[src/rtl/led_pkg.sv]
// Shared definitions for the LED pattern generator: mode encodings and field widths.
package led_pkg;

  typedef enum logic [1:0] {
    ModeOff   = 2'd0,
    ModeOn    = 2'd1,
    ModeBlink = 2'd2,
    ModePwm   = 2'd3
  } led_mode_e;

  localparam int unsigned PeriodW        = 16;
  localparam int unsigned PwmBitsDefault = 8;

endpackage

[src/rtl/led_pattern_gen_if.sv]
// Configuration write channel: valid/ready handshake carrying channel, mode, period and duty.
interface led_pattern_gen_if
  import led_pkg::*;
#(
  parameter int unsigned N_CH     = 2,
  parameter int unsigned PWM_BITS = PwmBitsDefault
);
  localparam int unsigned ChW = (N_CH > 1) ? $clog2(N_CH) : 1;

  logic                CFG_VALID;
  logic                CFG_READY;
  logic [ChW-1:0]      CFG_CH;
  logic [1:0]          CFG_MODE;
  logic [PeriodW-1:0]  CFG_PERIOD;
  logic [PWM_BITS-1:0] CFG_DUTY;

  modport master (
    output CFG_VALID, CFG_CH, CFG_MODE, CFG_PERIOD, CFG_DUTY,
    input  CFG_READY
  );

  modport slave (
    input  CFG_VALID, CFG_CH, CFG_MODE, CFG_PERIOD, CFG_DUTY,
    output CFG_READY
  );

endinterface

[src/rtl/led_channel.sv]
// One LED channel: holds mode/period/duty, runs the blink counter and phase, drives a
// registered LED bit.
module led_channel
  import led_pkg::*;
#(
  parameter int unsigned PWM_BITS = PwmBitsDefault
) (
  input  logic                CLK,
  input  logic                RST,
  input  logic                tick,
  input  logic                wr_en,
  input  logic [1:0]          wr_mode,
  input  logic [PeriodW-1:0]  wr_period,
  input  logic [PWM_BITS-1:0] wr_duty,
  input  logic [PWM_BITS-1:0] pwm_cnt,
  output logic                led
);

  led_mode_e           mode_q, mode_d;
  logic [PeriodW-1:0]  period_q, period_d;
  logic [PWM_BITS-1:0] duty_q, duty_d;
  logic [PeriodW-1:0]  cnt_q, cnt_d;
  logic                phase_q, phase_d;
  logic                led_q, led_d;
  logic [PeriodW-1:0]  cnt_last;

  always_comb begin
    mode_d   = mode_q;
    period_d = period_q;
    duty_d   = duty_q;
    cnt_d    = cnt_q;
    phase_d  = phase_q;
    // A period of zero behaves as one tick per half-period.
    cnt_last = (period_q == '0) ? '0 : period_q - 1'b1;

    // A write wins over a coincident tick.
    if (wr_en) begin
      mode_d   = led_mode_e'(wr_mode);
      period_d = wr_period;
      duty_d   = wr_duty;
      cnt_d    = '0;
      phase_d  = 1'b0;
    end else if (tick && (mode_q == ModeBlink)) begin
      if (cnt_q == cnt_last) begin
        cnt_d   = '0;
        phase_d = ~phase_q;
      end else begin
        cnt_d = cnt_q + 1'b1;
      end
    end

    case (mode_q)
      ModeOff:   led_d = 1'b0;
      ModeOn:    led_d = 1'b1;
      ModeBlink: led_d = phase_q;
      ModePwm:   led_d = (pwm_cnt < duty_q);
      default:   led_d = 1'b0;
    endcase
  end

  always_ff @(posedge CLK or posedge RST) begin
    if (RST) begin
      mode_q   <= ModeOff;
      period_q <= PeriodW'(1);
      duty_q   <= '0;
      cnt_q    <= '0;
      phase_q  <= 1'b0;
      led_q    <= 1'b0;
    end else begin
      mode_q   <= mode_d;
      period_q <= period_d;
      duty_q   <= duty_d;
      cnt_q    <= cnt_d;
      phase_q  <= phase_d;
      led_q    <= led_d;
    end
  end

  assign led = led_q;

endmodule

[src/rtl/led_pattern_gen.sv]
// Multi-channel LED pattern generator: shared tick prescaler and PWM counter, config
// handshake with a one-cycle commit gap, and one led_channel per output.
module led_pattern_gen
  import led_pkg::*;
#(
  parameter int unsigned CLK_HZ   = 100000000,
  parameter int unsigned TICK_HZ  = 1000,
  parameter int unsigned N_CH     = 2,
  parameter int unsigned PWM_BITS = PwmBitsDefault
) (
  input  logic            CLK,
  input  logic            RST,
  led_pattern_gen_if.slave cfg,
  output logic [N_CH-1:0] LED
);

  localparam int unsigned Div    = CLK_HZ / TICK_HZ;
  localparam int unsigned PrescW = (Div > 1) ? $clog2(Div) : 1;
  localparam int unsigned ChW    = (N_CH > 1) ? $clog2(N_CH) : 1;

  logic [PrescW-1:0]   presc_q, presc_d;
  logic                tick;
  logic [PWM_BITS-1:0] pwm_q, pwm_d;
  logic                ready_q, ready_d;
  logic                accept;

  always_comb begin
    tick    = (presc_q == PrescW'(Div - 1));
    presc_d = tick ? '0 : presc_q + 1'b1;
    pwm_d   = pwm_q + 1'b1;
    accept  = cfg.CFG_VALID & ready_q;
    // Ready drops for the commit cycle following every accept.
    ready_d = ~accept;
  end

  always_ff @(posedge CLK or posedge RST) begin
    if (RST) begin
      presc_q <= '0;
      pwm_q   <= '0;
      ready_q <= 1'b0;
    end else begin
      presc_q <= presc_d;
      pwm_q   <= pwm_d;
      ready_q <= ready_d;
    end
  end

  assign cfg.CFG_READY = ready_q;

  // Out-of-range channel numbers match no instance and are silently dropped.
  for (genvar g = 0; g < N_CH; g++) begin : g_ch
    led_channel #(
      .PWM_BITS (PWM_BITS)
    ) u_ch (
      .CLK       (CLK),
      .RST       (RST),
      .tick      (tick),
      .wr_en     (accept && (cfg.CFG_CH == ChW'(g))),
      .wr_mode   (cfg.CFG_MODE),
      .wr_period (cfg.CFG_PERIOD),
      .wr_duty   (cfg.CFG_DUTY),
      .pwm_cnt   (pwm_q),
      .led       (LED[g])
    );
  end

endmodule

[src/flat_wrapper.sv]
// flat-port wrapper written by rule: the top's interface ports become plain ports
module led_pattern_gen_flat import led_pkg::*;
#(
  parameter int unsigned CLK_HZ   = 100000000,
  parameter int unsigned TICK_HZ  = 1000,
  parameter int unsigned N_CH     = 2,
  parameter int unsigned PWM_BITS = PwmBitsDefault
)
  (CLK, RST, LED, cfg_CFG_VALID, cfg_CFG_CH, cfg_CFG_MODE, cfg_CFG_PERIOD, cfg_CFG_DUTY, cfg_CFG_READY);
  led_pattern_gen_if #(.N_CH(N_CH), .PWM_BITS(PWM_BITS)) cfg_i ();
  input  logic CLK;
  input  logic RST;
  output logic [N_CH-1:0] LED;
  input wire logic [$bits(cfg_i.CFG_VALID)-1:0] cfg_CFG_VALID;
  input wire logic [$bits(cfg_i.CFG_CH)-1:0] cfg_CFG_CH;
  input wire logic [$bits(cfg_i.CFG_MODE)-1:0] cfg_CFG_MODE;
  input wire logic [$bits(cfg_i.CFG_PERIOD)-1:0] cfg_CFG_PERIOD;
  input wire logic [$bits(cfg_i.CFG_DUTY)-1:0] cfg_CFG_DUTY;
  output wire logic [$bits(cfg_i.CFG_READY)-1:0] cfg_CFG_READY;
  assign cfg_i.CFG_VALID = cfg_CFG_VALID;
  assign cfg_i.CFG_CH = cfg_CFG_CH;
  assign cfg_i.CFG_MODE = cfg_CFG_MODE;
  assign cfg_i.CFG_PERIOD = cfg_CFG_PERIOD;
  assign cfg_i.CFG_DUTY = cfg_CFG_DUTY;
  assign cfg_CFG_READY = cfg_i.CFG_READY;
  led_pattern_gen #(.CLK_HZ(CLK_HZ), .TICK_HZ(TICK_HZ), .N_CH(N_CH), .PWM_BITS(PWM_BITS)) u_core (.CLK(CLK), .RST(RST), .cfg(cfg_i), .LED(LED));
endmodule
[config.mk]
export PLATFORM = asap7
export DESIGN_NAME = led_pattern_gen_flat
export DESIGN_NICKNAME = d
export VERILOG_FILES = /design/src/rtl/led_pkg.sv /design/src/rtl/led_pattern_gen_if.sv /design/src/rtl/led_channel.sv /design/src/rtl/led_pattern_gen.sv /design/src/flat_wrapper.sv
export SDC_FILE = /design/constraint.sdc
export NUM_CORES = 1
export LEC_CHECK = 0
export ABC_AREA = 0
export ABC_CLOCK_PERIOD_IN_PS = 400
export BUFFER_PORTS_ARGS = -buffer_cell BUFx2_ASAP7_75t_R
export CORE_ASPECT_RATIO = 1.1
export CORE_MARGIN = 1
export CORE_UTILIZATION = 30
export CORNER = BC
export CTS_CLUSTER_SIZE = 8
export DETAILED_ROUTE_END_ITERATION = 7
export GPL_TIMING_DRIVEN = 1
export PLACE_DENSITY_LB_ADDON = 0.3
export SLEW_MARGIN = 20
export SYNTH_ARGS = -nofsm -noshare
export SYNTH_HDL_FRONTEND = slang
export SYNTH_HIERARCHICAL = 1
export SYNTH_MINIMUM_KEEP_SIZE = 0
export SYNTH_SLANG_ARGS = --single-unit
[constraint.sdc]
# times in ps, capacitances in fF
create_clock -name CLK -period 400 [get_ports CLK]
set_clock_uncertainty 20 [all_clocks]
set_input_delay 40 -clock CLK [delete_from_list [all_inputs] [get_ports CLK]]
set_output_delay 40 -clock CLK [all_outputs]
set_load 2 [all_outputs]
Word level (Yosys, flattened, before mapping)
Cells that the tools add are included.
Cells by class
  add/sub/neg operators: 6
  magnitude comparators: 2
  equality and inequality tests: 9
  multiplexer cells: 17
  bitwise gates (word level): 5
  reductions and logical operators: 14
Operator list (number)
  16-bit two-way mux: 8
  16-bit by 1-bit adder with 16-bit output (second input constant): 2
  16-bit == test: 2
  16-bit zero test: 2
  16-bit by 1-bit subtractor with 16-bit output (second input constant): 2
  17-bit by 1-bit adder with 17-bit output (second input constant): 1
  17-bit == test (second input constant): 1
  17-bit two-way mux: 1
  8-bit less-than comparator: 2
  8-bit by 1-bit adder with 8-bit output (second input constant): 1
  2-bit == test (second input constant): 4
  1-bit case mux with 4 select lines: 2
  2-bit nonzero test: 4
  1-bit two-way mux: 6
  2-bit by 1-bit == test with 1-bit output (second input constant): 2
  1-bit logical AND: 4
  2-bit zero test: 2
  1-bit NOT: 4
  2-bit AND reduction: 2
  1-bit AND: 1
Word-level totals
  register bits: 114
  bits of input ports: 30
  output and inout bits: 3
  word-level logic and storage cells: 68

Longest topological paths before layout
Gate-level depths: netlist of run 1.
  depth after elaboration: 6
  gate-level depth with buffers: 11
  depth with buffers taken out: 9

Hierarchy
The synthesis of run 1 kept the hierarchy.
Modules (own cells, without submodules)
  led_channel: instances 2, cells each 353, area each 47.225 µm², seq. area each 16.680 µm²
  led_pattern_gen: instances 1, cells each 102, area each 17.350 µm², seq. area each 9.856 µm²

Worst setup path before layout of run 1
OpenSTA, ideal clock, no wires.
  path kind: reg2reg
  from: reg u_core.presc_q[9]
  to: reg u_core.g_ch[0].u_ch.cnt_q[1]
  setup time: 14.9 ps
  arrival: 282.7 ps
  data required time: 365.1 ps
  setup slack: 82.3 ps
  stages on the path, launching flop included: 11
  buffers on the path: 1
  period minus slack after synthesis: 317.7 ps
  cells stage by stage: DFFASRHQNx1 -> OR3x2 -> OR4x1 -> OR4x2 -> INVx1 -> INVx1 -> OR3x1 -> BUFx2 -> OR4x1 -> AO22x1 -> NAND2x1
On the way
  cells in the longest elaborated chain, start to end: 3
Ends and longest elaborated chain
  from (decl): line led_pattern_gen.sv:21  | logic [PrescW-1:0] presc_q, presc_d;
  from (signal assigned): line led_pattern_gen.sv:42  | presc_q <= presc_d;
  17-bit == test: line led_pattern_gen.sv:28  | tick = (presc_q == PrescW'(Div - 1));
  named net u_core.tick: line led_pattern_gen.sv:22  | logic tick;
  1-bit logical AND: line led_channel.sv:43  | end else if (tick && (mode_q == ModeBlink)) begin
  2-bit nonzero test (no source line)
  to (signal assigned): line led_channel.sv:73  | cnt_q <= cnt_d;
  to (decl): line led_channel.sv:22  | logic [PeriodW-1:0] cnt_q, cnt_d;
The timed path passes the listed nets, and every way through them passes these cells.
A chain may end at the register's enable or synchronous reset.

Final worst setup path of run 1
  from: reg u_core.g_ch[0].u_ch.cnt_q[1]
  to: reg u_core.g_ch[0].u_ch.cnt_q[15]
On the way
  cells in the longest elaborated chain, start to end: 4
  elaborated cells on any way between the ends: 5
  classes of those cells: 1 x add/sub; 1 x eq/ne; 3 x mux
Ends and longest elaborated chain
  16-bit by 1-bit adder with 16-bit output / 16-bit == test (equally long branches): line led_channel.sv:48, led_channel.sv:44
  16-bit two-way mux *: line led_channel.sv:44  | if (cnt_q == cnt_last) begin
  16-bit two-way mux *: line led_channel.sv:43
  16-bit two-way mux *: line led_channel.sv:37  | if (wr_en) begin
Mark *: on every way between the ends. The rest lies on a longest branch, timed or not. The select of a mux whose other input is x is not followed.

==> results of run 1 <==
-- synthesized netlist by cell type (all sizes together), types with 18 or more instances --
cell type  instances  area share [%]
XNOR2             35             5.0
AND3              29             2.3
AND4              23             2.1
AO22              30             3.5
INV               80             3.1
DFFASRHQN        114              39
OR4               32             2.9
NAND2             95             7.5
OR3               85             6.7
OA21              64             5.8
BUF               55             4.3
OR5               18             1.9
-- cells by family after synthesis --
kind of cell    Yosys count
flops                   114
fa+ha+maj                12
compound gates          157
buf+inv                 135
xor+xnor                 52
other cells               3
simple gates            335
-- routing by layer --
metal | routed length (µm) | vias to the layer above
M7 | 0 | -
M6 | 0 | 0
M5 | 45 | 0
M4 | 97 | 42
M3 | 1210 | 251
M2 | 921 | 4677
M1 | - | 3194
-- metrics by stage --
stage	std cells	setup slack [ps]	hold WS [ps]	utilization (%)
floorplan	919	82.3	15.5	-
global placement	1059	60.1	18.5	32.7
detailed placement	1059	59.9	18.4	32.7
CTS	1201	56.8	0.0765	36.3
global route	1202	43.9	5.09	36.3
finish	1202	53.8	8.63	36.3
-- registers in the layout, summed over array words and instances (netlist names) --
name / cells
u_core/g_ch.u_ch/phase_q: 2
u_core/g_ch.u_ch/led: 2
u_core/cfg.CFG_READY: 1
u_core/pwm_q: 8
u_core/g_ch.u_ch/period_q: 32
u_core/presc_q: 17
u_core/g_ch.u_ch/cnt_q: 32
u_core/g_ch.u_ch/duty_q: 16
u_core/g_ch.u_ch/mode_q: 4
-- path summary, 6_finish.rpt --
kind | from | end | slack (ps) | cells past startpoint
worst max register to register | u_core/g_ch[0].u_ch/cnt_q[1]$_DFFE_PP0P_ | u_core/g_ch[0].u_ch/cnt_q[15]$_DFFE_PP0P_ | 54 | 7
worst min register to register | u_core/pwm_q[0]$_DFF_PP0_ | u_core/pwm_q[0]$_DFF_PP0_ | 17 | 0
worst max-delay path | u_core/g_ch[0].u_ch/cnt_q[1]$_DFFE_PP0P_ | u_core/g_ch[0].u_ch/cnt_q[15]$_DFFE_PP0P_ | 54 | 7
worst min-delay path | cfg_CFG_DUTY[1] | u_core/g_ch[1].u_ch/duty_q[1]$_DFFE_PP0P_ | 9 | 5
max in group asynchronous | RST | u_core/g_ch[1].u_ch/cnt_q[5]$_DFFE_PP0P_ | 253 | 5
min in group asynchronous | RST | u_core/g_ch[0].u_ch/led$_DFF_PP0_ | 13 | 6
-- cell type report --
class                      count  area share (%)
clock buffer                  22            3.12
clock inverter                10           0.668
tap                          148            3.24
sequential                   114            32.5
inverter                      80            2.65
tie                          114            3.75
timing repair buffer         158            8.91
multi-input combinational    556            45.2
-- report_power, final --
group	leakage [nW]	switching (mW)	total (mW)	internal, mW
Sequential	13.8	0.0551	0.459	0.404
Combinational	58.8	0.134	0.319	0.186
Clock	4.57	0.205	0.507	0.302
-- layout by cell type, fill, tap and decap left out, types with 7 or more instances in the layout --
master	synthesis	routed
OR4x1_ASAP7_75t_R	31	31
OAI21x1_ASAP7_75t_R	8	8
XOR2x2_ASAP7_75t_R	15	15
XNOR2x2_ASAP7_75t_R	35	35
OR5x1_ASAP7_75t_R	18	18
OA21x2_ASAP7_75t_R	64	64
NAND2x1_ASAP7_75t_R	93	93
AO22x1_ASAP7_75t_R	28	28
OR3x1_ASAP7_75t_R	81	81
BUFx10_ASAP7_75t_R	0	16
MAJx2_ASAP7_75t_R	12	12
TIEHIx1_ASAP7_75t_R	3	114
AND3x1_ASAP7_75t_R	29	29
AOI21x1_ASAP7_75t_R	10	10
OA211x2_ASAP7_75t_R	8	8
AO21x1_ASAP7_75t_R	17	17
AND4x1_ASAP7_75t_R	23	23
NOR2x1_ASAP7_75t_R	14	14
NAND3x1_ASAP7_75t_R	7	7
BUFx2_ASAP7_75t_R	34	145
DFFASRHQNx1_ASAP7_75t_R	114	114
INVx1_ASAP7_75t_R	80	78
AND2x2_ASAP7_75t_R	17	17
BUFx3_ASAP7_75t_R	8	13
-- critical path: cells and delay by family (launching register included) --
family	cells	cell delay [ps]
AND/OR/NAND/NOR	6	218
AO/OA/AOI/OAI	1	21
flip-flops	1	67
==> reports/summary.json, run 1 <==
{
  "vias_per_instance": {"value": 6.79},
  "gr-usage-all-layers": {"value": 6.19, "unit": "%"},
  "run_status": {"value": "finished clean"},
  "synth_comb_area_leader": {"value": "simple AND/OR/NAND/NOR gates"},
  "grt_pass1_wl": {"value": 3.69, "unit": "mm"},
  "grt.m3_usage": {"value": 13.4, "unit": "%"},
  "synthXorXnorAreaFrac": {"value": 7.49, "unit": "%"},
  "die_footprint": {"value": 454, "unit": "µm²"},
  "syn2layout_area_growth": {"value": 19.0, "unit": "%"},
  "core.rowCount": {"value": 74},
  "drive_gt1_share": {"value": 34.8, "unit": "%"},
  "max_cap_viol_count": {"value": 0},
  "crit_path_cell_trace": {"value": "OR4x1 -> OR5x1 -> OR3x2 -> OR5x1 -> OR5x1 -> AO22x2 -> NAND2x2"},
  "final_hold_viol_count": {"value": 0},
  "synthesized_area_fraction_occupied_by_ao_oa_aoi_and_oai_cells": {"value": 16.1, "unit": "%"},
  "critical_path.slowest_cell": {"value": "DFFASRHQNx1_ASAP7_75t_R"},
  "worst_ep_arrival_time": {"value": 374, "unit": "ps"},
  "ant_nets": {"value": 0},
  "synth.cell_area": {"value": 112, "unit": "µm²"},
  "dr_total_vias": {"value": 8164},
  "post-dp-hpwl": {"value": 1.56, "unit": "mm"},
  "area.sequential": {"value": 43.2, "unit": "µm²"},
  "timing.final.setup_violations": {"value": 0},
  "die_height": {"value": 22.2, "unit": "µm"},
  "final_net_count": {"value": 1071},
  "cts_setup_buffers": {"value": 0},
  "max_stage_delay": {"value": 67, "unit": "ps"},
  "core": {"value": 367, "unit": "µm²"},
  "final_design_area_no_fill": {"value": 133, "unit": "µm²"},
  "power_leakage": {"value": 77.2, "unit": "nW"},
  "final-max-slew-violation-count": {"value": 0},
  "start_kind": {"value": "flop"},
  "finalCriticalPeriod": {"value": 346, "unit": "ps"},
  "multiInputGateArea": {"value": 60.1, "unit": "µm²"},
  "ctsHoldBuffers": {"value": 110},
  "timing.critical_path.to_type": {"value": "flop"},
  "post_synth_fa_ha_maj_area_fraction": {"value": 1.41, "unit": "%"},
  "timing.hold.worst.class": {"value": "input pin to flop"},
  "wire_length_reported_by_the_detailed_router": {"value": 2.28, "unit": "mm"},
  "timing_worst_slew_pin_value": {"value": 166, "unit": "ps"},
  "finalPower": {"value": 1.29, "unit": "mW"},
  "cts_tree": {"value": "done"},
  "grt_start_max_net_pins": {"value": 48},
  "placement.io_buffers": {"value": 32},
  "synth_flop_cell": {"value": "DFFASRHQNx1_ASAP7_75t_R"},
  "rsz0062_at_grt": {"value": "no"},
  "n_antenna_cell": {"value": 0},
  "synth_cells": {"value": 808},
  "synth-simple-area-share": {"value": 28.8, "unit": "%"},
  "grt_pass1_vias": {"value": 7608},
  "critical-path-top-cell-by-count": {"value": "OR5x1_ASAP7_75t_R"},
  "globalRoute.totalOverflow": {"value": 0},
  "synth_cell_types": {"value": 42},
  "routedWlPerCell": {"value": 1.89, "unit": "µm"},
  "postSynthAreaPerCell": {"value": 0.138, "unit": "µm²"},
  "drc": {"value": 0},
  "io_pins": {"value": 33},
  "slew_limit_headroom": {"value": 48.3, "unit": "%"},
  "global_route.peak_usage_layer": {"value": "M2"},
  "htreeDepth": {"value": 4},
  "synth_sequential_area_ratio": {"value": 38.7, "unit": "%"},
  "start_util": {"value": 30.5, "unit": "%"},
  "vdd_drop_max": {"value": 0.00335, "unit": "V"},
  "cts-resized-gates": {"value": 0},
  "die_w": {"value": 20.4, "unit": "µm"},
  "critical_path_class": {"value": "flop to flop"},
  "cts-buffers-inserted": {"value": 17},
  "use_m2": {"value": 13.8, "unit": "%"},
  "clk_path_buf_depth": {"value": 2},
  "timing.critical_path.required": {"value": 428, "unit": "ps"},
  "fin_crit_sh": {"value": 86.5, "unit": "%"},
  "grtUsagem4": {"value": 1.34, "unit": "%"},
  "synth.yosys.warnings": {"value": 35},
  "clk_latency": {"value": 64, "unit": "ps"},
  "power.density_cell_area": {"value": 9660, "unit": "nW/µm²"},
  "root_buffer": {"value": "BUFx4_ASAP7_75t_R"},
  "ys_seq_elements": {"value": 114},
  "clk_transition_reported_paths": {"value": 12, "unit": "ps"},
  "placement.cell_area": {"value": 120, "unit": "µm²"},
  "setup_tns": {"value": 0, "unit": "ps"},
  "fillCellCount": {"value": 1783},
  "globalplace.congestion": {"value": 0.547},
  "drt_pass1_iterations": {"value": 3},
  "critPathMaxFanout": {"value": 10},
  "cts_num_sinks": {"value": 114},
  "max_freq": {"value": 2.89, "unit": "GHz"},
  "async_reset_ff_share": {"value": 100, "unit": "%"},
  "initialDrtViolationCount": {"value": 195}
}
Power figures use the tool's default switching activity.
==> run 2: changes to the inputs <==
--- a/config.mk
+++ b/config.mk
@@ -7,13 +7,13 @@
 export LEC_CHECK = 0
 export ABC_AREA = 0
 export ABC_CLOCK_PERIOD_IN_PS = 400
-export BUFFER_PORTS_ARGS = -buffer_cell BUFx2_ASAP7_75t_R
 export CORE_ASPECT_RATIO = 1.1
 export CORE_MARGIN = 1
 export CORE_UTILIZATION = 30
 export CORNER = BC
 export CTS_CLUSTER_SIZE = 8
 export DETAILED_ROUTE_END_ITERATION = 7
+export DONT_BUFFER_PORTS = 1
 export GPL_TIMING_DRIVEN = 1
 export PLACE_DENSITY_LB_ADDON = 0.3
 export SLEW_MARGIN = 20
==> reports/summary.json, run 2 (same netlist as run 1, synthesis figures left out) <==
{
  "cts-buffers-inserted": {"value": 17},
  "timing_worst_slew_pin_value": {"value": 177, "unit": "ps"},
  "syn2layout_area_growth": {"value": 19.8, "unit": "%"},
  "rsz0062_at_grt": {"value": "no"},
  "routedWlPerCell": {"value": 1.94, "unit": "µm"},
  "max_freq": {"value": 2.85, "unit": "GHz"},
  "timing.critical_path.required": {"value": 427, "unit": "ps"},
  "die_height": {"value": 22.2, "unit": "µm"},
  "start_kind": {"value": "flop"},
  "largestRegisters": {"value": "u_core/g_ch.u_ch/cnt_q: 32 flops, u_core/g_ch.u_ch/period_q: 32 flops, u_core/presc_q: 17 flops"},
  "drive_gt1_share": {"value": 35.2, "unit": "%"},
  "final_hold_viol_count": {"value": 0},
  "grt_start_max_net_pins": {"value": 48},
  "globalplace.congestion": {"value": 0.527},
  "io_pins": {"value": 33},
  "max_cap_viol_count": {"value": 0},
  "globalRoute.totalOverflow": {"value": 0},
  "gr-usage-all-layers": {"value": 6.43, "unit": "%"},
  "worst_ep_arrival_time": {"value": 378, "unit": "ps"},
  "fin_crit_sh": {"value": 87.9, "unit": "%"},
  "setup_tns": {"value": 0, "unit": "ps"},
  "slew_limit_headroom": {"value": 44.8, "unit": "%"},
  "power.sequential.fraction": {"value": 34.1, "unit": "%"},
  "dr_total_vias": {"value": 8409},
  "clk_path_buf_depth": {"value": 2},
  "timing.critical_path.to_type": {"value": "flop"},
  "critical_path_class": {"value": "flop to flop"},
  "power.density_cell_area": {"value": 9960, "unit": "nW/µm²"},
  "root_buffer": {"value": "BUFx4_ASAP7_75t_R"},
  "htreeDepth": {"value": 4},
  "critPathMaxFanout": {"value": 18},
  "mostFrequentLayoutCells": {"value": "BUFx2_ASAP7_75t_R (141), DFFASRHQNx1_ASAP7_75t_R (114), TIEHIx1_ASAP7_75t_R (114), NAND2x1_ASAP7_75t_R (93), OR3x1_ASAP7_75t_R (81)"},
  "die_footprint": {"value": 454, "unit": "µm²"},
  "die_w": {"value": 20.4, "unit": "µm"},
  "final-max-slew-violation-count": {"value": 0},
  "final_net_count": {"value": 1077},
  "core.rowCount": {"value": 74},
  "placement.io_buffers": {"value": 0},
  "timing.hold.worst.class": {"value": "input pin to async pin"},
  "vias_per_instance": {"value": 6.96},
  "cts_num_sinks": {"value": 114},
  "finalCriticalPeriod": {"value": 351, "unit": "ps"},
  "clk_transition_reported_paths": {"value": 11, "unit": "ps"},
  "core": {"value": 367, "unit": "µm²"},
  "ff2ff_setup_slack": {"value": 49, "unit": "ps"},
  "vdd_drop_max": {"value": 0.00316, "unit": "V"},
  "n_antenna_cell": {"value": 0},
  "ant_nets": {"value": 0},
  "reg2reg_depth": {"value": 9},
  "clkPwrFrac": {"value": 40.6, "unit": "%"},
  "drt_pass1_iterations": {"value": 4},
  "combinationalPowerShare": {"value": 25.3, "unit": "%"},
  "timing.final.setup_violations": {"value": 0},
  "intPower": {"value": 0.939, "unit": "mW"},
  "clk_latency": {"value": 63, "unit": "ps"},
  "start_util": {"value": 30.5, "unit": "%"},
  "p_sw_share": {"value": 29.7, "unit": "%"},
  "grt_pass1_wl": {"value": 3.79, "unit": "mm"},
  "initialDrtViolationCount": {"value": 184},
  "cts_tree": {"value": "done"},
  "hold_ws": {"value": 1.89, "unit": "ps"},
  "finalPower": {"value": 1.33, "unit": "mW"},
  "run_status": {"value": "finished clean"},
  "total_switching_power": {"value": 0.396, "unit": "mW"},
  "wire_length_reported_by_the_detailed_router": {"value": 2.34, "unit": "mm"},
  "grt_pass1_vias": {"value": 7757},
  "ctsHoldBuffers": {"value": 141},
  "cts_setup_buffers": {"value": 0},
  "drc": {"value": 0},
  "power_leakage": {"value": 78.4, "unit": "nW"},
  "cts-resized-gates": {"value": 0},
  "post-dp-hpwl": {"value": 1.57, "unit": "mm"},
  "final_common_cell": {"value": "BUFx2_ASAP7_75t_R"}
}
[run 2: cell types whose count changed in the layout (fill, tap and decap cells not counted), sizes merged]
cell  delta
BUF      +8
INV      -2
[run 2: power by group through the flow]
stage / registers, mW / logic (mW) / clock network, mW
finish: 0.455 / 0.338 / 0.542
global route: 0.458 / 0.354 / 0.564
CTS: 0.455 / 0.337 / 0.551
detailed placement: 0.462 / 0.280 / 0
global placement: 0.462 / 0.279 / 0
floorplan: 0.451 / 0.269 / 0
[run 2: worst max-delay path, stage by stage (launching register included)]
cell,delay (ps)
DFFASRHQNx1_ASAP7_75t_R,55
AND4x1_ASAP7_75t_R,45
BUFx3_ASAP7_75t_R,25
AND3x1_ASAP7_75t_R,24
XNOR2x2_ASAP7_75t_R,28
XNOR2x2_ASAP7_75t_R,20
AO221x1_ASAP7_75t_R,22
AND5x2_ASAP7_75t_R,45
AND4x1_ASAP7_75t_R,25
OA22x2_ASAP7_75t_R,17
[run 2: routing by layer]
layer  part of all wire [%]  up-vias  GRT usage, %  wire length, µm
M5                      2.0        0          1.61               47
M3                       54      340          13.9             1270
M4                      6.2       44          1.49              146
M7                        0        -             0                0
M1                        -     3206             -                -
M6                        0        0             0                0
M2                       38     4819          14.1              878
[run 2: layout make-up]
type / count / area [µm²]
tap: 148 / 4.32
multi-input combinational: 556 / 60.1
fill: 1763 / 233
sequential: 114 / 43.2
timing repair buffer: 164 / 12.3
clock inverter: 8 / 0.744
inverter: 80 / 3.53
tie: 114 / 4.99
clock buffer: 24 / 4.71
[run 2: per-stage QoR]
step                setup slack, ps  cell area, µm²  cells  utilization (%)
floorplan                      82.3             117    919                -
global placement               58.8             118   1035             32.2
detailed placement             56.9             118   1035             32.2
CTS                            52.7             134   1208             36.5
global route                   43.3             134   1208             36.5
finish                         48.5             134   1208             36.5
[run 2: worst paths after layout]
kind | start | endpoint
worst max-delay path | u_core/g_ch[1].u_ch/period_q[1]$_DFFE_PP0P_ | u_core/g_ch[1].u_ch/phase_q$_DFFE_PP0P_
worst min-delay path | RST | u_core/g_ch[1].u_ch/led$_DFF_PP0_
worst max register to register | u_core/g_ch[1].u_ch/period_q[1]$_DFFE_PP0P_ | u_core/g_ch[1].u_ch/phase_q$_DFFE_PP0P_
min in group CLK | cfg_CFG_DUTY[0] | u_core/g_ch[1].u_ch/duty_q[0]$_DFFE_PP0P_
worst min register to register | u_core/pwm_q[0]$_DFF_PP0_ | u_core/pwm_q[0]$_DFF_PP0_
max in group asynchronous | RST | u_core/g_ch[0].u_ch/period_q[0]$_DFFE_PP1P_
==> run 3: changes to the inputs <==
--- a/config.mk
+++ b/config.mk
@@ -6,7 +6,7 @@
 export NUM_CORES = 1
 export LEC_CHECK = 0
 export ABC_AREA = 0
-export ABC_CLOCK_PERIOD_IN_PS = 400
+export ABC_CLOCK_PERIOD_IN_PS = 350
 export CORE_ASPECT_RATIO = 1.1
 export CORE_MARGIN = 1
 export CORE_UTILIZATION = 30
==> constraint.sdc (replaced) <==
# times in ps, capacitances in fF
create_clock -name CLK -period 350 [get_ports CLK]
set_clock_uncertainty 20 [all_clocks]
set_input_delay 35 -clock CLK [delete_from_list [all_inputs] [get_ports CLK]]
set_output_delay 35 -clock CLK [all_outputs]
set_load 2 [all_outputs]
==> reports/summary.json, run 3 (same netlist as run 1, synthesis figures left out) <==
{
  "timing.final.setup_violations": {"value": 0},
  "routedWlPerCell": {"value": 1.91, "unit": "µm"},
  "critical_path.slowest_cell": {"value": "DFFASRHQNx1_ASAP7_75t_R"},
  "max_cap_viol_count": {"value": 0},
  "drt_pass1_iterations": {"value": 4},
  "core": {"value": 367, "unit": "µm²"},
  "vias_per_instance": {"value": 6.75},
  "fin_crit_sh": {"value": 93.0, "unit": "%"},
  "htreeDepth": {"value": 4},
  "timing.critical_path.required": {"value": 378, "unit": "ps"},
  "vdd_drop_max": {"value": 0.00343, "unit": "V"},
  "cts-buffers-inserted": {"value": 17},
  "finalCriticalPeriod": {"value": 325, "unit": "ps"},
  "initialDrtViolationCount": {"value": 298},
  "globalplace.congestion": {"value": 0.554},
  "drive_gt1_share": {"value": 37.2, "unit": "%"},
  "clk_path_buf_depth": {"value": 2},
  "grt_pass1_vias": {"value": 7846},
  "globalRoute.totalOverflow": {"value": 0},
  "grt_pass1_wl": {"value": 3.84, "unit": "mm"},
  "root_buffer": {"value": "BUFx4_ASAP7_75t_R"},
  "critical_path_class": {"value": "flop to flop"},
  "core.rowCount": {"value": 74},
  "slew_limit_headroom": {"value": 50.0, "unit": "%"},
  "timing.critical_path.to_type": {"value": "flop"},
  "power_leakage": {"value": 80.9, "unit": "nW"},
  "clk_transition_reported_paths": {"value": 12, "unit": "ps"},
  "timing_worst_slew_pin_value": {"value": 160, "unit": "ps"},
  "critical-path-top-cell-by-count": {"value": "BUFx3_ASAP7_75t_R"},
  "run_status": {"value": "finished clean"},
  "drc": {"value": 0},
  "die_w": {"value": 20.4, "unit": "µm"},
  "die_height": {"value": 22.2, "unit": "µm"},
  "ant_nets": {"value": 0},
  "timing.hold.worst.class": {"value": "input pin to async pin"},
  "largestRegisters": {"value": "u_core/g_ch.u_ch/cnt_q: 32 flops, u_core/g_ch.u_ch/period_q: 32 flops, u_core/presc_q: 17 flops"},
  "worst_ep_arrival_time": {"value": 353, "unit": "ps"},
  "final_hold_viol_count": {"value": 0},
  "final_common_cell": {"value": "BUFx2_ASAP7_75t_R"},
  "power.density_cell_area": {"value": 11000, "unit": "nW/µm²"},
  "die_footprint": {"value": 454, "unit": "µm²"},
  "start_util": {"value": 30.5, "unit": "%"},
  "rsz0062_at_grt": {"value": "no"},
  "dr_total_vias": {"value": 8378},
  "n_antenna_cell": {"value": 0},
  "gr-usage-all-layers": {"value": 6.50, "unit": "%"},
  "syn2layout_area_growth": {"value": 22.5, "unit": "%"},
  "post-dp-hpwl": {"value": 1.63, "unit": "mm"},
  "grt_start_max_net_pins": {"value": 48},
  "start_kind": {"value": "flop"},
  "final-max-slew-violation-count": {"value": 0},
  "setup_tns": {"value": 0, "unit": "ps"},
  "placement.cell_area": {"value": 121, "unit": "µm²"},
  "max_freq": {"value": 3.07, "unit": "GHz"},
  "io_pins": {"value": 33},
  "wire_length_reported_by_the_detailed_router": {"value": 2.37, "unit": "mm"},
  "max_stage_delay": {"value": 49, "unit": "ps"},
  "crit_path_cell_trace": {"value": "AND4x1 -> BUFx3 -> AND3x1 -> XOR2x1 -> NOR3x1 -> AO221x1 -> AND5x2 -> BUFx3 -> AO22x1 -> NAND2x1"},
  "critPathMaxFanout": {"value": 10},
  "cts_setup_buffers": {"value": 0},
  "clk_latency": {"value": 63, "unit": "ps"},
  "final_design_area_no_fill": {"value": 137, "unit": "µm²"},
  "cts_num_sinks": {"value": 114},
  "mostFrequentLayoutCells": {"value": "BUFx2_ASAP7_75t_R (149), DFFASRHQNx1_ASAP7_75t_R (114), TIEHIx1_ASAP7_75t_R (114), NAND2x1_ASAP7_75t_R (93), OR3x1_ASAP7_75t_R (81)"},
  "cts_tree": {"value": "done"},
  "final_net_count": {"value": 1111},
  "placement.io_buffers": {"value": 0}
}
run 3: cell count changes in the layout (fill, tap and decap cells not counted):
cell | before | now
BUFx2_ASAP7_75t_R | 141 | 149
BUFx3_ASAP7_75t_R | 22 | 47
BUFx6f_ASAP7_75t_R | 1 | 3
BUFx8_ASAP7_75t_R | 5 | 0
CKINVDCx5p33_ASAP7_75t_R | 0 | 2
INVx3_ASAP7_75t_R | 2 | 3
INVx4_ASAP7_75t_R | 1 | 2
run 3: final timing paths:
| path | startpoint | end | slack [ps] | cells past startpoint |
|---|---|---|---|---|
| worst max-delay path | u_core/g_ch[0].u_ch/period_q[3]$_DFFE_PP0P_ | u_core/g_ch[0].u_ch/cnt_q[14]$_DFFE_PP0P_ | 25 | 10 |
| worst min-delay path | RST | u_core/g_ch[0].u_ch/period_q[0]$_DFFE_PP1P_ | 2 | 5 |
| worst min register to register | u_core/pwm_q[0]$_DFF_PP0_ | u_core/pwm_q[0]$_DFF_PP0_ | 17 | 0 |
| max in group asynchronous | RST | u_core/g_ch[1].u_ch/period_q[10]$_DFFE_PP0P_ | 229 | 5 |
| min in group CLK | cfg_CFG_PERIOD[13] | u_core/g_ch[0].u_ch/period_q[13]$_DFFE_PP0P_ | 4 | 5 |
| worst max register to register | u_core/g_ch[0].u_ch/period_q[3]$_DFFE_PP0P_ | u_core/g_ch[0].u_ch/cnt_q[14]$_DFFE_PP0P_ | 25 | 10 |
run 3: cell type report:
cell class              instances  area [µm²]
inverters                      80        3.53
multi-input cells             556        60.1
repair buffers                198        15.3
clock buffers                  20        3.91
tie cells                     114        4.99
fillers                      1801         230
flip-flops and latches        114        43.2
clock inverters                12        1.55
well taps                     148        4.32
run 3: critical path, delay by kind of cell (launching register included):
kind,cells,cell delay (ps)
flip-flops,1,49
buffers and inverters,2,49
AND/OR/NAND/NOR,5,116
AO/OA/AOI/OAI,2,46
XOR/XNOR,1,22
run 3: layer usage:
layer	track usage (%)	wire, µm	up-vias
M3	14.2	1290	313
M2	14.1	905	4749
M6	0	0	0
M1	-	-	3274
M5	1.50	42	0
M7	0	0	-
M4	1.54	132	42
run 3: per-stage QoR:
stage | util (%) | power (mW) | hold slack (ps) | cells | setup WS (ps)
floorplan | - | 0.823 | 10.5 | 919 | 32.3
global placement | 32.9 | 0.864 | 10.8 | 1062 | 30.1
detailed placement | 32.9 | 0.865 | 10.9 | 1062 | 29.4
CTS | 37.3 | 1.51 | 0.181 | 1242 | 25.1
global route | 37.3 | 1.55 | 0.206 | 1242 | 16.0
finish | 37.3 | 1.50 | 2.15 | 1242 | 24.6
run 3: timing repair:
| action | CTS | global route |
|---|---|---|
| endpoints found under the hold margin | 110 | 0 |
| hold buffers | 148 | 0 |
| gates resized for setup | 0 | 0 |
run 3: power by group:
part	total, mW	switching, mW	internal [mW]	leakage [nW]
Combinational	0.418	0.179	0.239	62.6
Clock	0.579	0.244	0.335	4.58
Sequential	0.508	0.0469	0.461	13.8
